This run uses the ASAP7 PDK with modified .lib files. The gates' delay, capacitance and power values were changed, so the results differ from those of the original ASAP7. The other PDK files (.lef, .gds, wire RC) are unchanged.

## config.mk

```make
export PLATFORM = asap7
export DESIGN_NAME = serial_adder
export DESIGN_NICKNAME = d
export VERILOG_FILES = /design/src/rtl/serial_adder.sv
export SDC_FILE = /design/constraint.sdc
export NUM_CORES = 1
export LEC_CHECK = 0
export BC_NLDM_LIB_FILES = /design/modified/asap7sc7p5t_AO_RVT_FF_nldm_211120.lib /design/modified/asap7sc7p5t_INVBUF_RVT_FF_nldm_220122.lib /design/modified/asap7sc7p5t_OA_RVT_FF_nldm_211120.lib /design/modified/asap7sc7p5t_SIMPLE_RVT_FF_nldm_211120.lib /design/modified/asap7sc7p5t_SEQ_RVT_FF_nldm_220123.lib
export CAP_MARGIN = 40
export CORE_ASPECT_RATIO = 2
export CORE_MARGIN = 1
export CORE_UTILIZATION = 40
export CORNER = BC
export DETAILED_ROUTE_END_ITERATION = 6
export DONT_BUFFER_PORTS = 1
export GPL_ROUTABILITY_DRIVEN = 0
export GPL_TIMING_DRIVEN = 0
export HOLD_SLACK_MARGIN = 12.0
export PLACE_DENSITY_LB_ADDON = 0.08
export SLEW_MARGIN = 20
export SYNTH_ARGS = -nofsm -noshare
export SYNTH_HDL_FRONTEND = slang
export SYNTH_SLANG_ARGS = --single-unit
```

## constraint.sdc

```tcl
# times in ps, capacitances in fF
create_clock -name clk -period 450 [get_ports clk]
set_clock_uncertainty 10 [all_clocks]
set_input_delay 22.5 -clock clk [delete_from_list [all_inputs] [get_ports clk]]
set_output_delay 22.5 -clock clk [all_outputs]
set_load 2 [all_outputs]
```

## src/rtl/serial_adder.sv

```systemverilog
// Bit-serial LSB-first adder: one full-adder cell (two half adders + OR) and a
// carry flop process one operand bit per clock behind a start/busy/done handshake.

module half_adder (
  input  logic x_i,
  input  logic y_i,
  output logic s_o,
  output logic c_o
);
  assign s_o = x_i ^ y_i;
  assign c_o = x_i & y_i;
endmodule

module serial_adder #(
  parameter int WIDTH = 8
) (
  input  logic             clk,
  input  logic             rst,
  input  logic             start,
  input  logic [WIDTH-1:0] a,
  input  logic [WIDTH-1:0] b,
  input  logic             cin,
  output logic [WIDTH-1:0] sum,
  output logic             cout,
  output logic             busy,
  output logic             done
);

  localparam int CW = ($clog2(WIDTH) > 1) ? $clog2(WIDTH) : 1;
  localparam logic [CW-1:0] LAST = CW'(WIDTH - 1);

  typedef enum logic [1:0] {IDLE, RUN, DONE} state_e;

  state_e           state_q;
  logic [WIDTH-1:0] a_sr_q, b_sr_q, s_sr_q, sum_q;
  logic             carry_q, cout_q;
  logic [CW-1:0]    cnt_q;

  logic ha0_s, ha0_c, ha1_c, bit_s, bit_c;

  // Full adder: first half adder combines the operand bits, second adds the carry.
  half_adder u_ha0 (.x_i(a_sr_q[0]), .y_i(b_sr_q[0]), .s_o(ha0_s), .c_o(ha0_c));
  half_adder u_ha1 (.x_i(ha0_s),     .y_i(carry_q),   .s_o(bit_s), .c_o(ha1_c));
  assign bit_c = ha0_c | ha1_c;

  // NOTE: sequential state uses non-blocking assignments so every register
  // samples pre-edge values; the shift chains depend on that ordering.
  always_ff @(posedge clk) begin
    if (rst) begin
      // NOTE: the datapath registers are plain flops, not memory, so clearing
      // them here is cheap and keeps aborted operations from leaking state.
      state_q <= IDLE;
      a_sr_q  <= '0;
      b_sr_q  <= '0;
      s_sr_q  <= '0;
      sum_q   <= '0;
      cout_q  <= 1'b0;
      carry_q <= 1'b0;
      cnt_q   <= '0;
    end else begin
      case (state_q)
        IDLE, DONE: begin
          if (start) begin
            a_sr_q  <= a;
            b_sr_q  <= b;
            carry_q <= cin;
            cnt_q   <= '0;
            state_q <= RUN;
          end else begin
            state_q <= IDLE;
          end
        end
        RUN: begin
          a_sr_q  <= a_sr_q >> 1;
          b_sr_q  <= b_sr_q >> 1;
          s_sr_q  <= {bit_s, s_sr_q[WIDTH-1:1]};
          carry_q <= bit_c;
          if (cnt_q == LAST) begin
            sum_q   <= {bit_s, s_sr_q[WIDTH-1:1]};
            cout_q  <= bit_c;
            state_q <= DONE;
          end else begin
            cnt_q <= cnt_q + 1'b1;
          end
        end
        default: state_q <= IDLE;
      endcase
    end
  end

  assign sum  = sum_q;
  assign cout = cout_q;
  assign busy = (state_q == RUN);
  assign done = (state_q == DONE);

endmodule
```

## asap7_excerpts/config.mk

```make
# Some lines of asap7/config.mk
# The design's config.mk overrides what is set with ?=.
export DONT_USE_CELLS          = *x1p*_ASAP7* *xp*_ASAP7*
export DONT_USE_CELLS          += SDF* ICG*
export MIN_ROUTING_LAYER       ?= M2
export MIN_CLK_ROUTING_LAYER   ?= M4
export MAX_ROUTING_LAYER       ?= M7
```

## asap7_excerpts/tech.lef

```lef
# Some lines of asap7/lef/asap7_tech_1x_201209.lef
LAYER M1
  TYPE ROUTING ;
  DIRECTION VERTICAL ;
  PITCH 0.036 ;
  WIDTH 0.018 ;
END M1
LAYER M2
  TYPE ROUTING ;
  DIRECTION HORIZONTAL ;
  WIDTH 0.018 ;
  PITCH 0.045 0.036 ;
END M2
LAYER M3
  TYPE ROUTING ;
  DIRECTION VERTICAL ;
  PITCH 0.036 ;
  WIDTH 0.018 ;
END M3
LAYER M4
  TYPE ROUTING ;
  DIRECTION HORIZONTAL ;
  PITCH 0.048 ;
  WIDTH 0.024 ;
END M4
LAYER M5
  TYPE ROUTING ;
  DIRECTION VERTICAL ;
  PITCH 0.048 ;
  WIDTH 0.024 ;
END M5
LAYER M6
  TYPE ROUTING ;
  DIRECTION HORIZONTAL ;
  PITCH 0.064 ;
  WIDTH 0.032 ;
END M6
LAYER M7
  TYPE ROUTING ;
  DIRECTION VERTICAL ;
  PITCH 0.064 ;
  WIDTH 0.032 ;
  TYPE ROUTING ;
  DIRECTION VERTICAL ;
END M7
# Some lines of asap7/lef/asap7sc7p5t_28_R_1x_220121a.lef
SITE asap7sc7p5t
  CLASS CORE ;
  SIZE 0.054 BY 0.270 ;
END asap7sc7p5t
```

## asap7_excerpts/setRC.tcl

```tcl
# Some lines of asap7/setRC.tcl
# kohm/um and fF/um, for estimates until the routed wires are extracted.
set_layer_rc -layer M2 -resistance 4.62311E-02 -capacitance 1.84542E-01
set_layer_rc -layer M3 -resistance 3.63251E-02 -capacitance 1.53955E-01
set_layer_rc -layer M4 -resistance 2.03083E-02 -capacitance 1.89434E-01
set_layer_rc -layer M5 -resistance 1.93005E-02 -capacitance 1.71593E-01
set_layer_rc -layer M6 -resistance 1.18619E-02 -capacitance 1.76146E-01
set_layer_rc -layer M7 -resistance 1.25311E-02 -capacitance 1.47030E-01
set_wire_rc -signal -resistance 3.23151E-02 -capacitance 1.73323E-01
set_wire_rc -clock -resistance 5.13971E-02 -capacitance 1.44549E-01
```

## asap7_excerpts/modified/cells.lib

```liberty
/* modified .lib: these are not the original PDK's values */
/* Excerpt of the modified library that the flow read. It holds, for a selection of cell families,
   the type with the most total area after synthesis of run 1. Some cells of the worst setup path
   after synthesis of run 1 are included. Some of that path's arcs have their delay table, with only
   the index points near the path's slews and loads. Further tables are examples, with their first
   few index points only. Units and nominal conditions, the same in each file, are given once. Other
   cells, attributes and tables are omitted. */
/* /design/modified/asap7sc7p5t_AO_RVT_FF_nldm_211120.lib (modified) */
library (asap7sc7p5t_AO_RVT_FF_nldm_211120) {
  delay_model : table_lookup;
  capacitive_load_unit (1,ff);
  leakage_power_unit : "1pW";
  time_unit : "1ps";
  voltage_unit : "1V";
  nom_voltage : 0.77;
  lu_table_template (delay_template_7x7_x1) {
    variable_1 : input_net_transition;
    variable_2 : total_output_net_capacitance;
  }
  power_lut_template (power_template_7x7_x1) {
    variable_1 : input_transition_time;
    variable_2 : total_output_net_capacitance;
  }
  cell (AOI211x1_ASAP7_75t_R) {
    area : 0.17496;
    leakage_power () {
      value : 43.9726;
    }
    pin (Y) {
      direction : output;
      function : "(!A1 * !B * !C) + (!A2 * !B * !C)";
      timing () {
        related_pin : "A1";
        timing_sense : negative_unate;
        timing_type : combinational;
        cell_rise (delay_template_7x7_x1) {
          index_1 ("5, 10, 20");
          index_2 ("0.72, 1.44, 2.88");
          values ( \
            "7.60505, 9.78186, 14.093", \
            "8.43515, 10.6219, 14.94", \
            "9.66012, 12.0068, 16.3925" \
          );
        }
      }
      internal_power () {
        related_pin : "C";
        when : "(!A1 * !A2 * !B)";
        rise_power (power_template_7x7_x1) {
          index_1 ("5, 10");
          index_2 ("0.72, 1.44, 2.88");
          values ( \
            "0.201031, 0.204537, 0.207694", \
            "0.196547, 0.198928, 0.202182" \
          );
        }
      }
    }
    pin (A1) {
      direction : input;
      capacitance : 0.961558;
    }
    pin (A2) {
      direction : input;
      capacitance : 1.04685;
    }
    pin (B) {
      direction : input;
      capacitance : 1.02383;
    }
    pin (C) {
      direction : input;
      capacitance : 1.11266;
    }
  }
}
/* /design/modified/asap7sc7p5t_INVBUF_RVT_FF_nldm_220122.lib (modified) */
library (asap7sc7p5t_INVBUF_RVT_FF_nldm_211120) {
  lu_table_template (delay_template_7x7_x1) {
    variable_1 : input_net_transition;
    variable_2 : total_output_net_capacitance;
  }
  cell (BUFx2_ASAP7_75t_R) {
    area : 0.0729;
    leakage_power () {
      value : 143.515;
    }
    pin (Y) {
      direction : output;
      function : "A";
    }
    pin (A) {
      direction : input;
      capacitance : 0.55396;
    }
  }
  cell (BUFx6f_ASAP7_75t_R) {
    area : 0.1458;
    pin (Y) {
      direction : output;
      function : "A";
      timing () {
        related_pin : "A";
        timing_sense : positive_unate;
        timing_type : combinational;
        cell_rise (delay_template_7x7_x1) {
          index_1 ("10, 20, 40, 80");
          index_2 ("2.88, 5.76, 11.52");
          values ( \
            "11.8623, 13.4341, 16.1423", \
            "14.2201, 15.8101, 18.53", \
            "17.4501, 19.0847, 21.8728", \
            "21.6391, 23.3707, 26.2519" \
          );
        }
      }
    }
    pin (A) {
      direction : input;
      capacitance : 1.27983;
    }
  }
  cell (INVx1_ASAP7_75t_R) {
    area : 0.04374;
    leakage_power () {
      value : 33.9208;
    }
    pin (Y) {
      direction : output;
      function : "!A";
    }
    pin (A) {
      direction : input;
      capacitance : 0.69739;
    }
  }
  cell (INVx5_ASAP7_75t_R) {
    area : 0.10206;
    pin (Y) {
      direction : output;
      function : "!A";
      timing () {
        related_pin : "A";
        timing_sense : negative_unate;
        timing_type : combinational;
        cell_fall (delay_template_7x7_x1) {
          index_1 ("10, 20, 40");
          index_2 ("2.88, 5.76");
          values ( \
            "6.56303, 8.80122", \
            "8.1806, 11.1844", \
            "10.1688, 14.1934" \
          );
        }
      }
    }
    pin (A) {
      direction : input;
      capacitance : 3.29299;
    }
  }
}
/* /design/modified/asap7sc7p5t_OA_RVT_FF_nldm_211120.lib (modified) */
library (asap7sc7p5t_OA_RVT_FF_nldm_211120) {
  lu_table_template (delay_template_7x7_x1) {
    variable_1 : input_net_transition;
    variable_2 : total_output_net_capacitance;
  }
  power_lut_template (power_template_7x7_x1) {
    variable_1 : input_transition_time;
    variable_2 : total_output_net_capacitance;
  }
  cell (OA211x2_ASAP7_75t_R) {
    area : 0.11664;
    leakage_power () {
      value : 171.397;
    }
    pin (Y) {
      direction : output;
      function : "(A1 * B * C) + (A2 * B * C)";
      timing () {
        related_pin : "A2";
        timing_sense : positive_unate;
        timing_type : combinational;
        cell_rise (delay_template_7x7_x1) {
          index_1 ("20, 40, 80, 160");
          index_2 ("1.44, 2.88");
          values ( \
            "26.846, 30.1704", \
            "31.7209, 35.1292", \
            "38.1676, 41.6183", \
            "46.1607, 49.7774" \
          );
        }
      }
      internal_power () {
        related_pin : "C";
        when : "(!A1 * A2 * B)";
        rise_power (power_template_7x7_x1) {
          index_1 ("5, 10");
          index_2 ("1.44, 2.88");
          values ( \
            "0.174147, 0.1787", \
            "0.172532, 0.176931" \
          );
        }
      }
    }
    pin (A1) {
      direction : input;
      capacitance : 0.487049;
    }
    pin (A2) {
      direction : input;
      capacitance : 0.513377;
    }
    pin (B) {
      direction : input;
      capacitance : 0.393315;
    }
    pin (C) {
      direction : input;
      capacitance : 0.402535;
    }
  }
}
/* /design/modified/asap7sc7p5t_SIMPLE_RVT_FF_nldm_211120.lib (modified) */
library (asap7sc7p5t_SIMPLE_RVT_FF_nldm_250407) {
  lu_table_template (delay_template_7x7) {
    variable_1 : input_net_transition;
    variable_2 : total_output_net_capacitance;
  }
  cell (AND4x1_ASAP7_75t_R) {
    area : 0.10206;
    cell_leakage_power : 65.7169;
    leakage_power () {
      value : 65.7169;
    }
    pin (Y) {
      direction : output;
      function : "(A * B * C * D)";
      timing () {
        related_pin : "A";
        timing_sense : positive_unate;
        timing_type : combinational;
        cell_rise (delay_template_7x7) {
          index_1 ("5, 10");
          index_2 ("0.72, 1.44, 2.88");
          values ( \
            "15.0371, 17.3165, 21.1428", \
            "15.9516, 18.23, 22.0467" \
          );
        }
      }
    }
    pin (A) {
      direction : input;
      capacitance : 0.585255;
    }
    pin (B) {
      direction : input;
      capacitance : 0.546335;
    }
    pin (C) {
      direction : input;
      capacitance : 0.544779;
    }
    pin (D) {
      direction : input;
      capacitance : 0.56075;
    }
  }
  cell (FAx1_ASAP7_75t_R) {
    area : 0.20412;
    cell_leakage_power : 170.153;
    leakage_power () {
      value : 170.153;
    }
    pin (CON) {
      direction : output;
      function : "(!A * !B) + (!A * !CI) + (!B * !CI)";
      timing () {
        related_pin : "A";
        timing_sense : negative_unate;
        timing_type : combinational;
        cell_rise (delay_template_7x7) {
          index_1 ("5, 10");
          index_2 ("0.72, 1.44");
          values ( \
            "16.2935, 20.6782", \
            "17.8645, 22.2639" \
          );
        }
      }
    }
    pin (SN) {
      direction : output;
      function : "(A * B * !CI) + (A * !B * CI) + (!A * B * CI) + (!A * !B * !CI)";
    }
    pin (A) {
      direction : input;
      capacitance : 2.41107;
    }
    pin (B) {
      direction : input;
      capacitance : 2.64554;
    }
    pin (CI) {
      direction : input;
      capacitance : 1.94852;
    }
  }
  cell (NAND2x1_ASAP7_75t_R) {
    area : 0.08748;
    pin (Y) {
      direction : output;
      function : "(!A) + (!B)";
      timing () {
        related_pin : "B";
        timing_sense : negative_unate;
        timing_type : combinational;
        cell_rise (delay_template_7x7) {
          index_1 ("10, 20");
          index_2 ("5.76, 11.52");
          values ( \
            "23.3599, 39.8038", \
            "27.0199, 43.5235" \
          );
        }
      }
    }
    pin (A) {
      direction : input;
      capacitance : 1.24083;
    }
    pin (B) {
      direction : input;
      capacitance : 1.24263;
    }
  }
  cell (NAND2x2_ASAP7_75t_R) {
    area : 0.1458;
    cell_leakage_power : 224.912;
    leakage_power () {
      value : 224.912;
    }
    pin (Y) {
      direction : output;
      function : "(!A) + (!B)";
    }
    pin (A) {
      direction : input;
      capacitance : 2.41395;
    }
    pin (B) {
      direction : input;
      capacitance : 2.55502;
    }
  }
  cell (NOR2x1_ASAP7_75t_R) {
    area : 0.08748;
    cell_leakage_power : 55.0475;
    leakage_power () {
      value : 55.0475;
    }
    pin (Y) {
      direction : output;
      function : "(!A * !B)";
      timing () {
        related_pin : "A";
        timing_sense : negative_unate;
        timing_type : combinational;
        cell_rise (delay_template_7x7) {
          index_1 ("5, 10, 20");
          index_2 ("0.72, 1.44");
          values ( \
            "8.16867, 10.443", \
            "9.63594, 11.9828", \
            "11.5263, 14.3244" \
          );
        }
      }
    }
    pin (A) {
      direction : input;
      capacitance : 1.26375;
    }
    pin (B) {
      direction : input;
      capacitance : 1.28086;
    }
  }
  cell (OR5x1_ASAP7_75t_R) {
    area : 0.11664;
    cell_leakage_power : 107.693;
    leakage_power () {
      value : 107.693;
    }
    pin (Y) {
      direction : output;
      function : "(A) + (B) + (C) + (D) + (E)";
      timing () {
        related_pin : "A";
        timing_sense : positive_unate;
        timing_type : combinational;
        cell_rise (delay_template_7x7) {
          index_1 ("5, 10, 20");
          index_2 ("0.72, 1.44, 2.88");
          values ( \
            "10.0957, 11.8994, 15.1727", \
            "11.375, 13.1785, 16.4596", \
            "13.4911, 15.314, 18.6083" \
          );
        }
      }
    }
    pin (A) {
      direction : input;
      capacitance : 0.527626;
    }
    pin (B) {
      direction : input;
      capacitance : 0.485905;
    }
    pin (C) {
      direction : input;
      capacitance : 0.484041;
    }
    pin (D) {
      direction : input;
      capacitance : 0.484418;
    }
    pin (E) {
      direction : input;
      capacitance : 0.522334;
    }
  }
}
/* /design/modified/asap7sc7p5t_SEQ_RVT_FF_nldm_220123.lib (modified) */
library (asap7sc7p5t_SEQ_RVT_FF_nldm_220123) {
  lu_table_template (delay_template_7x7) {
    variable_1 : input_net_transition;
    variable_2 : total_output_net_capacitance;
  }
  power_lut_template (passive_power_template_7x1) {
    variable_1 : input_transition_time;
  }
  cell (DFFHQNx1_ASAP7_75t_R) {
    area : 0.2916;
    leakage_power () {
      value : 269.749;
    }
    pin (QN) {
      direction : output;
      function : "IQN";
      timing () {
        related_pin : "CLK";
        timing_sense : non_unate;
        timing_type : rising_edge;
        cell_rise (delay_template_7x7) {
          index_1 ("5, 10");
          index_2 ("0.72, 1.44, 2.88");
          values ( \
            "44.894, 49.3246, 56.5688", \
            "46.986, 51.3637, 58.616" \
          );
        }
      }
    }
    pin (CLK) {
      direction : input;
      capacitance : 0.678613;
      internal_power () {
        when : "(!D * !QN)";
        fall_power (passive_power_template_7x1) {
          index_1 ("5, 10, 20");
          values ( \
            "0.759136, 0.753008, 0.747554" \
          );
        }
      }
    }
    pin (D) {
      direction : input;
      capacitance : 0.807755;
    }
    ff (IQN,IQNN) {
      clocked_on : "CLK";
      next_state : "!D";
    }
  }
}
```

The following results are with the modified .lib, not the original.
; ---- After elaboration in Yosys (flattened, before gate mapping)
; Index checks and enable logic that the tools add are counted.
[totals]
register_bits = 39
latchBits = 0
mem_bits_rw = 0
mem_bits_ro = 0
in_bits = 20
memories = 0
[op_classes]
addsub = 1
n_mul = 0
div_mod_pow = 0
magnitude_cmp = 0
eq_ne = 6
n_shift = 0
muxes = 12
bitwise_logic = 5
reduce_logical = 6
[op_table]
columns = cell, n
row1 = case mux 8 bit (2 select lines), 2
row2 = 2-to-1 mux 8 bit, 2
row3 = 2-to-1 mux 3 bit, 2
row4 = case mux 3 bit (2 select lines), 1
row5 = "inequality test 2 bit, second input constant", 2
row6 = case mux 2 bit (2 select lines), 1
row7 = AND reduction 2 bit, 2
row8 = "adder 3 x 1 -> 3 bit, second input constant", 1
row9 = "== test 3 bit, second input constant", 1
row10 = AND reduction 3 bit, 1
row11 = bitwise AND 1 bit, 2
row12 = "== test 2 x 1 -> 1 bit, second input constant", 1
row13 = "== test 2 bit, second input constant", 1
row14 = zero test 2 bit, 1
row15 = 2-to-1 mux 1 bit, 2
row16 = 2-to-1 mux 2 bit, 1
row17 = "inequality test 2 x 1 -> 1 bit, second input constant", 1
row18 = case mux 1 bit (2 select lines), 1
row19 = nonzero test 2 bit, 1
row20 = OR reduction 2 bit, 1
row21 = bitwise XOR 1 bit, 2
row22 = OR 1 bit, 1

; ---- Depth between registers and ports, before layout
; Gate-level depths: netlist of run 1.
[depth]
ltp_word = 4
ltp_mapped = 6
mapped_depth_nobuf = 5

; ---- Modules after synthesis
; Synthesis of run 1 repeated with hierarchy kept, for this count alone.
[unflattened]
hier_cells = 205
hier_area_um2 = 27.877
[by_module_without_submodules]
columns = mod, instances, cells_per_inst, area_each_um2
row1 = serial_adder, 1, 201, 27.352
row2 = half_adder, 2, 2, 0.262

; ---- Worst setup path before layout of run 1
; No wires, ideal clock.
[synth_timing]
path_kind = register to register
start = reg state_q[0]
end = reg a_sr_q[3]
setup_time_ps = 20.1
t_arrival_ps = 137.4
required_time_ps = 419.9
slack_ps = 282.5
stages_incl_launch_ff = 5
period_less_slack_ps = 167.5
path_cell_list = DFFHQNx1 > BUFx6f > INVx5 > NAND2x1 > OA211x2
[synth_via]
elab_chain_cells = 4
elab_cells_between_ends = 8
[synth_rtl]
columns = item, line
row1 = "start, declared", 34  ; state_e state_q;
row2 = "start signal, assigned", 52  ; state_q <= IDLE;
row3 = "start signal, assigned", 68  ; state_q <= RUN;
row4 = "start signal, assigned", 70  ; state_q <= IDLE;
row5 = == test 2 bit / zero test 2 bit (equally long branches), 61  ; case (state_q)
row6 = OR reduction 2 bit, 61
row7 = inequality test 2 bit (no source line) / nonzero test 2 bit (equally long branches), n/a
row8 = AND reduction 2 bit (no source line), n/a
row9 = "end signal, assigned", 74  ; a_sr_q <= a_sr_q >> 1;
row10 = "end, declared", 35  ; logic [WIDTH-1:0] a_sr_q, b_sr_q, s_sr_q, sum_q;
; Several ways; a longest one is shown, not always the timed one.
; A chain may end at the register's enable or synchronous reset.

; ---- Worst setup path in the final report of run 1
[layout_timing]
start = reg state_q[0]
end = out busy
[layout_via]
elab_chain_cells = 1
[layout_rtl]
columns = item, line
row1 = == test 2 x 1 -> 1 bit, 93  ; assign busy = (state_q == RUN);
row2 = "end, declared", 25  ; output logic busy,
; No other way between the ends.

; ---- The excerpt's cells in the synthesized netlist of run 1
[synth_cells_by_type]
columns = lib_cell, n, area_um2
row1 = DFFHQNx1, 38, 11.081
row2 = AOI211x1, 16, 2.799
row3 = OA211x2, 18, 2.100
row4 = INVx1, 32, 1.400
row5 = AND4x1, 10, 1.021
row6 = BUFx2, 14, 1.021
row7 = BUFx6f, 4, 0.583
row8 = FAx1, 1, 0.204
row9 = NOR2x1, 2, 0.175
row10 = NAND2x2, 1, 0.146
row11 = OR5x1, 1, 0.117
row12 = INVx5, 1, 0.102
row13 = NAND2x1, 1, 0.087
row14 = other types (13), 58, 6.269
row15 = total, 197, 27.104

; ---- Worst setup path after synthesis of run 1, arc by arc
; No wires, ideal clock.
[synth_launch]
path_kind = register to register
launch_clk_at_ps = 0.0
[synth_arcs]
columns = lib_cell, pins, edges, in_slew_ps, fanout, load_fF, arc_delay_ps
row1 = DFFHQNx1, CLK to QN, rise to rise, 0.0, 1, 1.28, 46.3
row2 = BUFx6f, A to Y, rise to rise, 21.7, 8, 8.92, 17.6
row3 = INVx5, A to Y, rise to fall, 11.8, 9, 5.44, 9.0
row4 = NAND2x1, B to Y, fall to rise, 10.6, 9, 8.42, 31.2
row5 = OA211x2, A2 to Y, rise to rise, 59.5, 1, 0.81, 33.4
[synth_path_end]
t_arrival_ps = 137.4
required_time_ps = 419.9
slack_ps = 282.5

The following results are with the modified .lib, not the original.
==> impl_metrics.yaml, run 1 <==
run_status:
  status: "finished clean"
setup_path:
  crit_family: "flip-flops"
  crit_buf_inv: 3
  endpoint_kind: "primary output"
  critPathKind: "reg -> out"
  critPathLaunchType: "flip-flop"
  worstPathMaxFanout: 9
  arrival_ps: 185
  cp_slowest_stage_delay_ps: 54
  critPathSlowestCell: "DFFHQNx1"
  cp_cell_sequence: "BUFx6f > INVx5 > NAND2x1 > INVx1"
  crit_required_ps: 418
timing:
  min_period_ps: 217.5
  rsz0062_at_grt: "false"
  hold_viol: 0
  finalCritPeriodShare_pct: 48.34
  maxSlewViolCount: 0
  fmax_mhz: 4597
  worst_slew_pin_slew_ps: 74.76
  setup_viol: 0
  whs_ps: 13.04
  setup_tns_ps: 0
  relSlewSlack_pct: 76.64
pwr:
  p_comb_share_pct: 18.6
  p_leak_uw: 0.03037
  sequentialPowerShare_pct: 51.7
  p_sw_share_pct: 28.91
  intPower_uw: 198.7
  p_sw_uw: 80.83
  ir_worst_vdd_mv: 5.194
  finalPower_uw: 279.6
  clkPwrFrac_pct: 29.7
  powerDensity_nw_per_um2: 8135
yosys:
  synth_ff_type: "DFFHQNx1"
  synth_top_cell_by_area: "DFFHQNx1"
  ys_seq_elements: 38
  synth_top_cell_area_share_pct: 40.88
  async_flop_share_pct: 0
  netlist_area_um2: 27.10
  synth-seq-area-share_pct: 40.88
  synth_warnings: 1
  ys_types: 26
  synth_cells: 197
  syn_area_per_cell_um2: 0.1376
  synth_area_leaders: "DFFHQNx1, AOI211x1, OA211x2, AO32x1, OA21x2"
  synth.net_count: 218
finish:
  fin_util_pct: 52.45
  fill_cells: 385
  area_delta_synth_final_pct: 26.79
  final_cells: 345
  finalNetCount: 282
  drive_above_1_share_pct: 49.43
  antenna_cells: 0
cts:
  cts_tree: "built"
  post_cts_resized: 0
  cts_buffers: 5
  cts.clk_slew.worst_paths_ps: 19
  cts_root_buf: "BUFx4"
  clk_path_buf_depth: 2
  clock_latency_ps: 40
  htreeDepth: 2
  clock-sinks: 38
route:
  drt_iter0_markers: 39
  dr.pass1.iters: 2
  drc_errors: 0
  drt_wl_total_um: 620
  via_count: 2141
  wire_per_inst_um: 1.797
  vias_per_cell: 6.206
  ant_nets: 0
global_routing:
  grt_util_all_layers_pct: 7.693
  overflow: 0
  grt_pass1_vias: 2157
  grt_max_degree: 12
  grt_pass1_wl_mm: 1.014
flow_run:
  drv_cap: 0
floorplan:
  start_util_pct: 41.37
  boundaryPins: 31
  coreArea_um2: 65.52
  die_w_um: 7.820
  die_h_um: 13.64
  die_area_um2: 106.7
  rows: 42
placed_design:
  placed_cells: 281
  port_buffers: 0
  hpwl_um: 432.8
worst_hold_path:
  min_path_type: "in -> reg"
==> synthesized netlist by cell type (2+ instances only) <==
cell type / instances
BUFx6f: 4
BUFx2: 14
AO32x1: 16
AND3x1: 11
AND2x2: 3
DFFHQNx1: 38
BUFx3: 4
OA211x2: 18
OA21x2: 16
AND4x1: 10
NOR2x1: 2
AOI211x1: 16
INVx1: 32
==> worst register-to-register path, stage delays in order (launching register included) <==
cell	delay (ps)
DFFHQNx1	54
BUFx6f	18
AND2x2	16
BUFx2	21
AO32x1	16
BUFx2	12
OA21x2	17
BUFx2	12
==> worst paths after layout <==
| check | from | to | slack (ps) | cells after the start |
|---|---|---|---|---|
| worst min-delay path | rst | cnt_q[0] | 13 | 5 |
| worst max register to register | state_q[0] | b_sr_q[2] | 265 | 7 |
| worst max-delay path | state_q[0] | busy | 232 | 4 |
| worst min register to register | s_sr_q[1] | s_sr_q[1] | 38 | 1 |
==> cells by family after synthesis <==
| group | synth area share [%] |
|---|---|
| buf+inv | 13.07 |
| flops | 40.88 |
| fa+ha+maj | 0.7531 |
| simple gates | 11.67 |
| compound gates | 33.62 |
==> state kept, by name (all words and copies together) (netlist names) <==
signal and count:
carry_q 1, cnt_q 3, cout 1, sum 8, state_q 2, a_sr_q 8
s_sr_q 7, b_sr_q 8
==> layout by cell type (no fill, tap or decap), types with 2 or more instances in the layout <==
master	synthesis	final
AND4x1	10	10
BUFx3	4	4
INVx1	32	32
AND2x2	3	3
AO32x1	16	16
AND3x1	11	11
OA211x2	18	18
BUFx4	0	5
AOI211x1	16	16
DFFHQNx1	38	38
INVx3	0	2
NOR2x1	2	2
BUFx6f	4	4
BUFx2	14	71
OA21x2	16	16
==> power groups by stage <==
stage	registers, uW	clock network [uW]	logic [uW]
final	145	83.0	52.1
after CTS	145	83.9	51.5
after global routing	145	88.7	54.5
after global placement	149	0	37.3
after floorplan	149	0	33.3
after detailed placement	149	0	37.5
==> area by class of cell <==
type	count	area (um2)	area share, %
well taps	84	2.449	7.128
clock buffers	5	0.5103	1.485
inverters	34	1.589	4.625
repair buffers	57	4.155	12.09
clock inverters	2	0.1458	0.4243
flip-flops and latches	38	11.08	32.24
plain buffers	22	1.954	5.685
multi-input cells	103	12.48	36.32
==> what timing repair did <==
action                    in CTS  in global routing
hold endpoints to repair      36                  1
hold buffers                  56                  1
setup buffers                  0                  0
==> per-layer routing <==
layer | routed length (um) | vias up | global-route usage, %
M2 | 202 | 1183 | 13.46
M3 | 365 | 102 | 18.90
M5 | 17 | 0 | 2.719
M1 | - | 836 | -
M7 | 0 | - | 0
M4 | 35 | 20 | 1.521
M6 | 0 | 0 | 0
==> stage by stage <==
step	setup slack, ps	area [um2]
finish	232.5	34.37
global route	223.3	34.37
CTS	231.3	34.29
detailed placement	272.2	29.55
global placement	272.6	29.55
floorplan	282.5	27.10
No activity file was read; power rests on OpenSTA's default activity.
==> inputs of run 2 (changes only) <==
--- a/config.mk
+++ b/config.mk
@@ -5,6 +5,7 @@
 export SDC_FILE = /design/constraint.sdc
 export NUM_CORES = 1
 export LEC_CHECK = 0
+export ABC_AREA = 1
 export BC_NLDM_LIB_FILES = /design/modified/asap7sc7p5t_AO_RVT_FF_nldm_211120.lib /design/modified/asap7sc7p5t_INVBUF_RVT_FF_nldm_220122.lib /design/modified/asap7sc7p5t_OA_RVT_FF_nldm_211120.lib /design/modified/asap7sc7p5t_SIMPLE_RVT_FF_nldm_211120.lib /design/modified/asap7sc7p5t_SEQ_RVT_FF_nldm_220123.lib
 export CAP_MARGIN = 40
 export CORE_ASPECT_RATIO = 2
==> constraint.sdc (replaced) <==
# times in ps, capacitances in fF
create_clock -name clk -period 190 [get_ports clk]
set_clock_uncertainty 10 [all_clocks]
set_input_delay 9.5 -clock clk [delete_from_list [all_inputs] [get_ports clk]]
set_output_delay 9.5 -clock clk [all_outputs]
set_load 2 [all_outputs]
The following results are with the modified .lib, not the original.
==> run 2 against run 1 <==
Critical endpoint is now a_sr_q[5]; sequential share of layout area fell by 3.1 points; critical path depth rose by 4; via count fell by 5.2%; largest cell class unchanged; hold slack improved by 0.48 ps; count of clock-buffer cells in the layout rose by 1; wire length fell by 8.4%; final cell count rose by 15%; synthesized cell count fell by 2.5%; register-to-register slack got worse by 260 ps; design area rose by 11%; sequential power rose by 140%.
==> impl_metrics.yaml, run 2 <==
timing:
  rsz0062_at_grt: "false"
  worst_slew_pin_slew_ps: 47.73
  min_period_ps: 182.4
  relSlewSlack_pct: 85.08
  finalCritPeriodShare_pct: 95.99
  maxSlewViolCount: 0
  whs_ps: 13.53
  hold_viol: 0
  setup_tns_ps: 0
  fmax_mhz: 5483
  setup_viol: 0
route:
  ant_nets: 0
  drt_iter0_markers: 26
  dr.pass1.iters: 2
  drc_errors: 0
  via_count: 2029
  drt_wl_total_um: 568
  vias_per_cell: 5.098
  wire_per_inst_um: 1.427
pwr:
  p_leak_uw: 0.03224
  p_sw_uw: 224.1
  powerDensity_nw_per_um2: 19200
  sequentialPowerShare_pct: 47.2
  p_comb_share_pct: 23.6
  p_sw_share_pct: 30.74
  clkPwrFrac_pct: 29.2
  intPower_uw: 504.9
  ir_worst_vdd_mv: 11.86
placed_design:
  port_buffers: 0
  hpwl_um: 381
setup_path:
  reg2reg_depth: 8
  critPathLaunchType: "flip-flop"
  endpoint_kind: "flip-flop"
  worstPathMaxFanout: 16
  crit_required_ps: 207
  critPathKind: "reg -> reg"
  arrival_ps: 200
floorplan:
  die_h_um: 13.52
  coreArea_um2: 64.91
  start_util_pct: 40.90
  die_area_um2: 104.9
  die_w_um: 7.760
  rows: 42
  boundaryPins: 31
global_routing:
  overflow: 0
  grt_max_degree: 17
  grt_pass1_vias: 2159
  grt_util_all_layers_pct: 7.350
  use_m2_pct: 11.67
  globalRoutem4Util_pct: 2.506
  use_m3_pct: 17.67
  grt_pass1_wl_um: 946
  grt.busiest_layer: "M3"
cts:
  clk_path_buf_depth: 2
  cts_tree: "built"
  clock_latency_ps: 41
  cts.clk_slew.worst_paths_ps: 18
  clock-sinks: 38
  cts_buffers: 5
  htreeDepth: 2
  cts_root_buf: "BUFx4"
finish:
  final_cell_mix: "BUFx2, DFFHQNx1, INVx1, AOI21x1, NAND2x1"
  final_common_cell: "BUFx2"
  area_delta_synth_final_pct: 43.05
  fin_util_pct: 58.51
  drive_above_1_share_pct: 46.50
  antenna_cells: 0
  fill_cells: 371
  finalNetCount: 334
yosys:
  synth.most_common_cell: "DFFHQNx1"
  ys_types: 22
  async_flop_share_pct: 0
  synth_top_cell_area_share_pct: 41.74
  netlist_area_um2: 26.55
  synth_ff_type: "DFFHQNx1"
  synth_area_leaders: "DFFHQNx1, AOI21x1, AOI22x1, NAND2x1, AOI211x1"
  synth_cells: 192
  synth.net_count: 213
  synth-seq-area-share_pct: 41.74
  synth_warnings: 1
  synth_top_cell_by_area: "DFFHQNx1"
  yosys-top-cells-count: "DFFHQNx1, INVx1, AOI21x1, NAND2x1, AOI22x1"
  syn_area_per_cell_um2: 0.1383
  ys_seq_elements: 38
worst_hold_path:
  holdPathStages: 7
  min_path_type: "in -> reg"
run_status:
  status: "finished clean"
flow_run:
  drv_cap: 0
## run 2: worst paths after layout
check / startpoint / slack, ps / end
worst max-delay path: state_q[0] / 8 / a_sr_q[5]
worst max register to register: state_q[0] / 8 / a_sr_q[5]
worst min-delay path: start / 14 / state_q[0]
worst min register to register: sum[7] / 34 / sum[7]
## run 2: power groups by stage
stage / Combinational [uW] / Clock, uW / Sequential, uW
5_1_grt: 181 / 225 / 345
2_1_floorplan: 109 / 0 / 355
4_1_cts: 166 / 217 / 344
3_5_place_dp: 119 / 0 / 356
3_3_place_gp: 118 / 0 / 356
6_report: 172 / 213 / 344
## run 2: what timing repair did
| item | CTS | global route |
|---|---|---|
| endpoints found under the setup margin | 11 | 2 |
| hold buffers | 103 | 9 |
| hold endpoints to repair | 38 | 4 |
| pin swaps | 0 | 0 |
| setup buffers | 1 | 2 |
| gates resized for setup | 2 | 0 |
## run 2: metrics by stage
| step | cell area, um2 | setup slack [ps] | std cells | power (uW) |
|---|---|---|---|---|
| 2_1_floorplan | 26.55 | 7.225 | 192 | 463.6 |
| 3_3_place_gp | 29.00 | -6.980 | 276 | 473.6 |
| 4_1_cts | 37.15 | 0.5425 | 387 | 727.5 |
| 3_5_place_dp | 29.00 | -8.183 | 276 | 475.4 |
| 6_report | 37.98 | 7.625 | 398 | 729.1 |
| 5_1_grt | 37.98 | 0.1901 | 398 | 750.4 |
## run 2: critical path, stage by stage (launching register included)
cell and delay (ps):
DFFHQNx1 61, BUFx3 19, AND2x4 12, BUFx12f 12
INVx5 7, AND2x4 12, BUFx12f 15, NAND2x1 10
AOI21x1 8
## run 2: cell type report
type / instances / area [um2] / area share (%)
multi-input combinational: 107 / 12.28 / 32.32
sequential: 38 / 11.08 / 29.17
timing repair buffer: 115 / 8.427 / 22.19
tap: 84 / 2.449 / 6.449
inverter: 34 / 1.604 / 4.223
buffer: 12 / 1.385 / 3.647
clock buffer: 6 / 0.6269 / 1.651
clock inverter: 2 / 0.1312 / 0.3455
## run 2: cell families after synthesis
group,Yosys count,share of synthesized area [%]
buffers and inverters,47,12.03
AOI/OAI and AO/OA,64,30.26
DFF,38,41.74
and+or+nand+nor,41,14.61
xor gates and xnor gates,1,0.6041
adders and majority gates,1,0.7688
## run 2: layer usage
layer / routed length (um) / up-vias
M3: 329 / 55
M5: 31 / 0
M4: 27 / 30
M1: - / 866
M2: 180 / 1078
M7: 0 / -
M6: 0 / 0
==> inputs of run 3 (changes only) <==
--- a/config.mk
+++ b/config.mk
@@ -10,7 +10,7 @@
 export CAP_MARGIN = 40
 export CORE_ASPECT_RATIO = 2
 export CORE_MARGIN = 1
-export CORE_UTILIZATION = 40
+export CORE_UTILIZATION = 62
 export CORNER = BC
 export DETAILED_ROUTE_END_ITERATION = 6
 export DONT_BUFFER_PORTS = 1
==> constraint.sdc (replaced) <==
# times in ps, capacitances in fF
create_clock -name clk -period 180 [get_ports clk]
set_clock_uncertainty 10 [all_clocks]
set_input_delay 9 -clock clk [delete_from_list [all_inputs] [get_ports clk]]
set_output_delay 9 -clock clk [all_outputs]
set_load 2 [all_outputs]
The following results are with the modified .lib, not the original.
==> run 3 against run 2 <==
The flow now finishes with violations (negative setup slack); count of clock-buffer cells in the layout is the same; final cell count shrank 1.0%; maximum frequency fell by 0.48%; largest cell class unchanged.
==> impl_metrics.yaml, run 3 (synthesis gave the netlist of run 2 again) <==
run_status:
  status: "finished, violations left"
  violations: "negative setup slack"
finish:
  finalNetCount: 348
  final_common_cell: "BUFx2"
  fin_util_pct: 96.04
  fill_cells: 76
  area_delta_synth_final_pct: 47.94
  final_cell_mix: "BUFx2, DFFHQNx1, INVx1, AOI21x1, BUFx3"
  antenna_cells: 0
  drive_above_1_share_pct: 52.74
route:
  m3_length_um: 494
  drt_wl_total_um: 849
  ant_nets: 0
  via_count: 2417
  drt_iter0_markers: 49
  vias_per_cell: 6.135
  m2Wirelength_um: 226
  wl_m4_um: 75
  dr.pass1.iters: 4
  drc_errors: 0
  wire_per_inst_um: 2.155
timing:
  setup_slack_ps: -3.249
  setup_tns_ps: -3.528
  maxSlewViolCount: 0
  finalCritPeriodShare_pct: 101.8
  fmax_mhz: 5457
  rsz0062_at_grt: "true"
  setup_viol: 2
  relSlewSlack_pct: 84.51
  worst_slew_pin_slew_ps: 49.55
  min_period_ps: 183.2
  hold_viol: 0
  whs_ps: 14.89
setup_path:
  endpoint_kind: "flip-flop"
  reg2reg_slack_ps: -3
  crit_required_ps: 195
  critPathKind: "reg -> reg"
  worstPathMaxFanout: 2
  critPathLaunchType: "flip-flop"
  arrival_ps: 198
floorplan:
  rows: 33
  die_area_um2: 74.58
  coreArea_um2: 40.90
  start_util_pct: 64.92
  die_w_um: 6.627
  boundaryPins: 31
  die_h_um: 11.25
pwr:
  p_leak_uw: 0.03525
  ir_worst_vdd_mv: 8.545
  powerDensity_nw_per_um2: 19920
  finalPower_uw: 782.5
global_routing:
  grt_pass1_vias: 2208
  grt_util_all_layers_pct: 12.09
  grt_pass1_wl_mm: 1.100
  overflow: 0
  grt_max_degree: 12
cts:
  cts_tree: "built"
  cts_buffers: 5
  cts.clk_slew.worst_paths_ps: 29
  htreeDepth: 2
  clock_latency_ps: 40
  clk_path_buf_depth: 2
  clock-sinks: 38
  cts_root_buf: "BUFx2"
flow_run:
  drv_cap: 0
worst_hold_path:
  min_path_type: "in -> reg"
placed_design:
  port_buffers: 0
  pre_cts_ws_ps: -11.61
  hpwl_um: 344.9
==> run 3: what timing repair did <==
action,4_1_cts,5_1_grt
endpoints found under the setup margin,19,20
cloned,1,0
setup buffers,2,15
pin swaps,0,7
hold endpoints to repair,38,4
hold buffers,102,10
resized for setup,12,9
==> run 3: layout make-up <==
class / count / area, um2 / share of cell area (%)
clock inverters: 2 / 0.1312 / 0.3341
flip-flops and latches: 38 / 11.10 / 28.25
repair buffers: 130 / 9.914 / 25.24
well taps: 66 / 1.925 / 4.900
multi-input cells: 107 / 12.82 / 32.63
inverters: 34 / 1.677 / 4.269
plain buffers: 11 / 1.239 / 3.155
clock buffers: 6 / 0.4811 / 1.225
==> run 3: power by group <==
group          switching, uW  leakage [uW]  internal, uW
clock                    134      0.000605          63.3
sequential              9.59        0.0112           354
combinational            118        0.0235           104
total                    262        0.0352           521
==> run 3: final timing paths <==
path              cells past startpoint       from         to
hold / removal                        7       b[0]  b_sr_q[0]
hold reg to reg                       1     sum[3]     sum[3]
setup reg to reg                      4  b_sr_q[0]     sum[7]
setup / recovery                      4  b_sr_q[0]     sum[7]
==> run 3: layer usage <==
metal	GRT usage, %	up-vias	part of all wire (%)
M7	0	-	0
M6	0	0	0
M5	4.253	0	6.1
M4	2.253	49	8.8
M3	28.68	207	58
M2	22.60	1267	27
M1	-	894	-
==> run 3: stage by stage <==
step / instances / instance area (um2)
after global routing: 394 / 39.28
after detailed placement: 258 / 28.53
after CTS: 370 / 37.22
after floorplan: 192 / 26.61
final: 394 / 39.28
after global placement: 258 / 28.53
==> run 3: critical path, cell delays in order (launching register included) <==
cell      delay (ps)
DFFHQNx1          58
INVx2             17
FAx1              52
AO21x2            24
AOI22x1            9
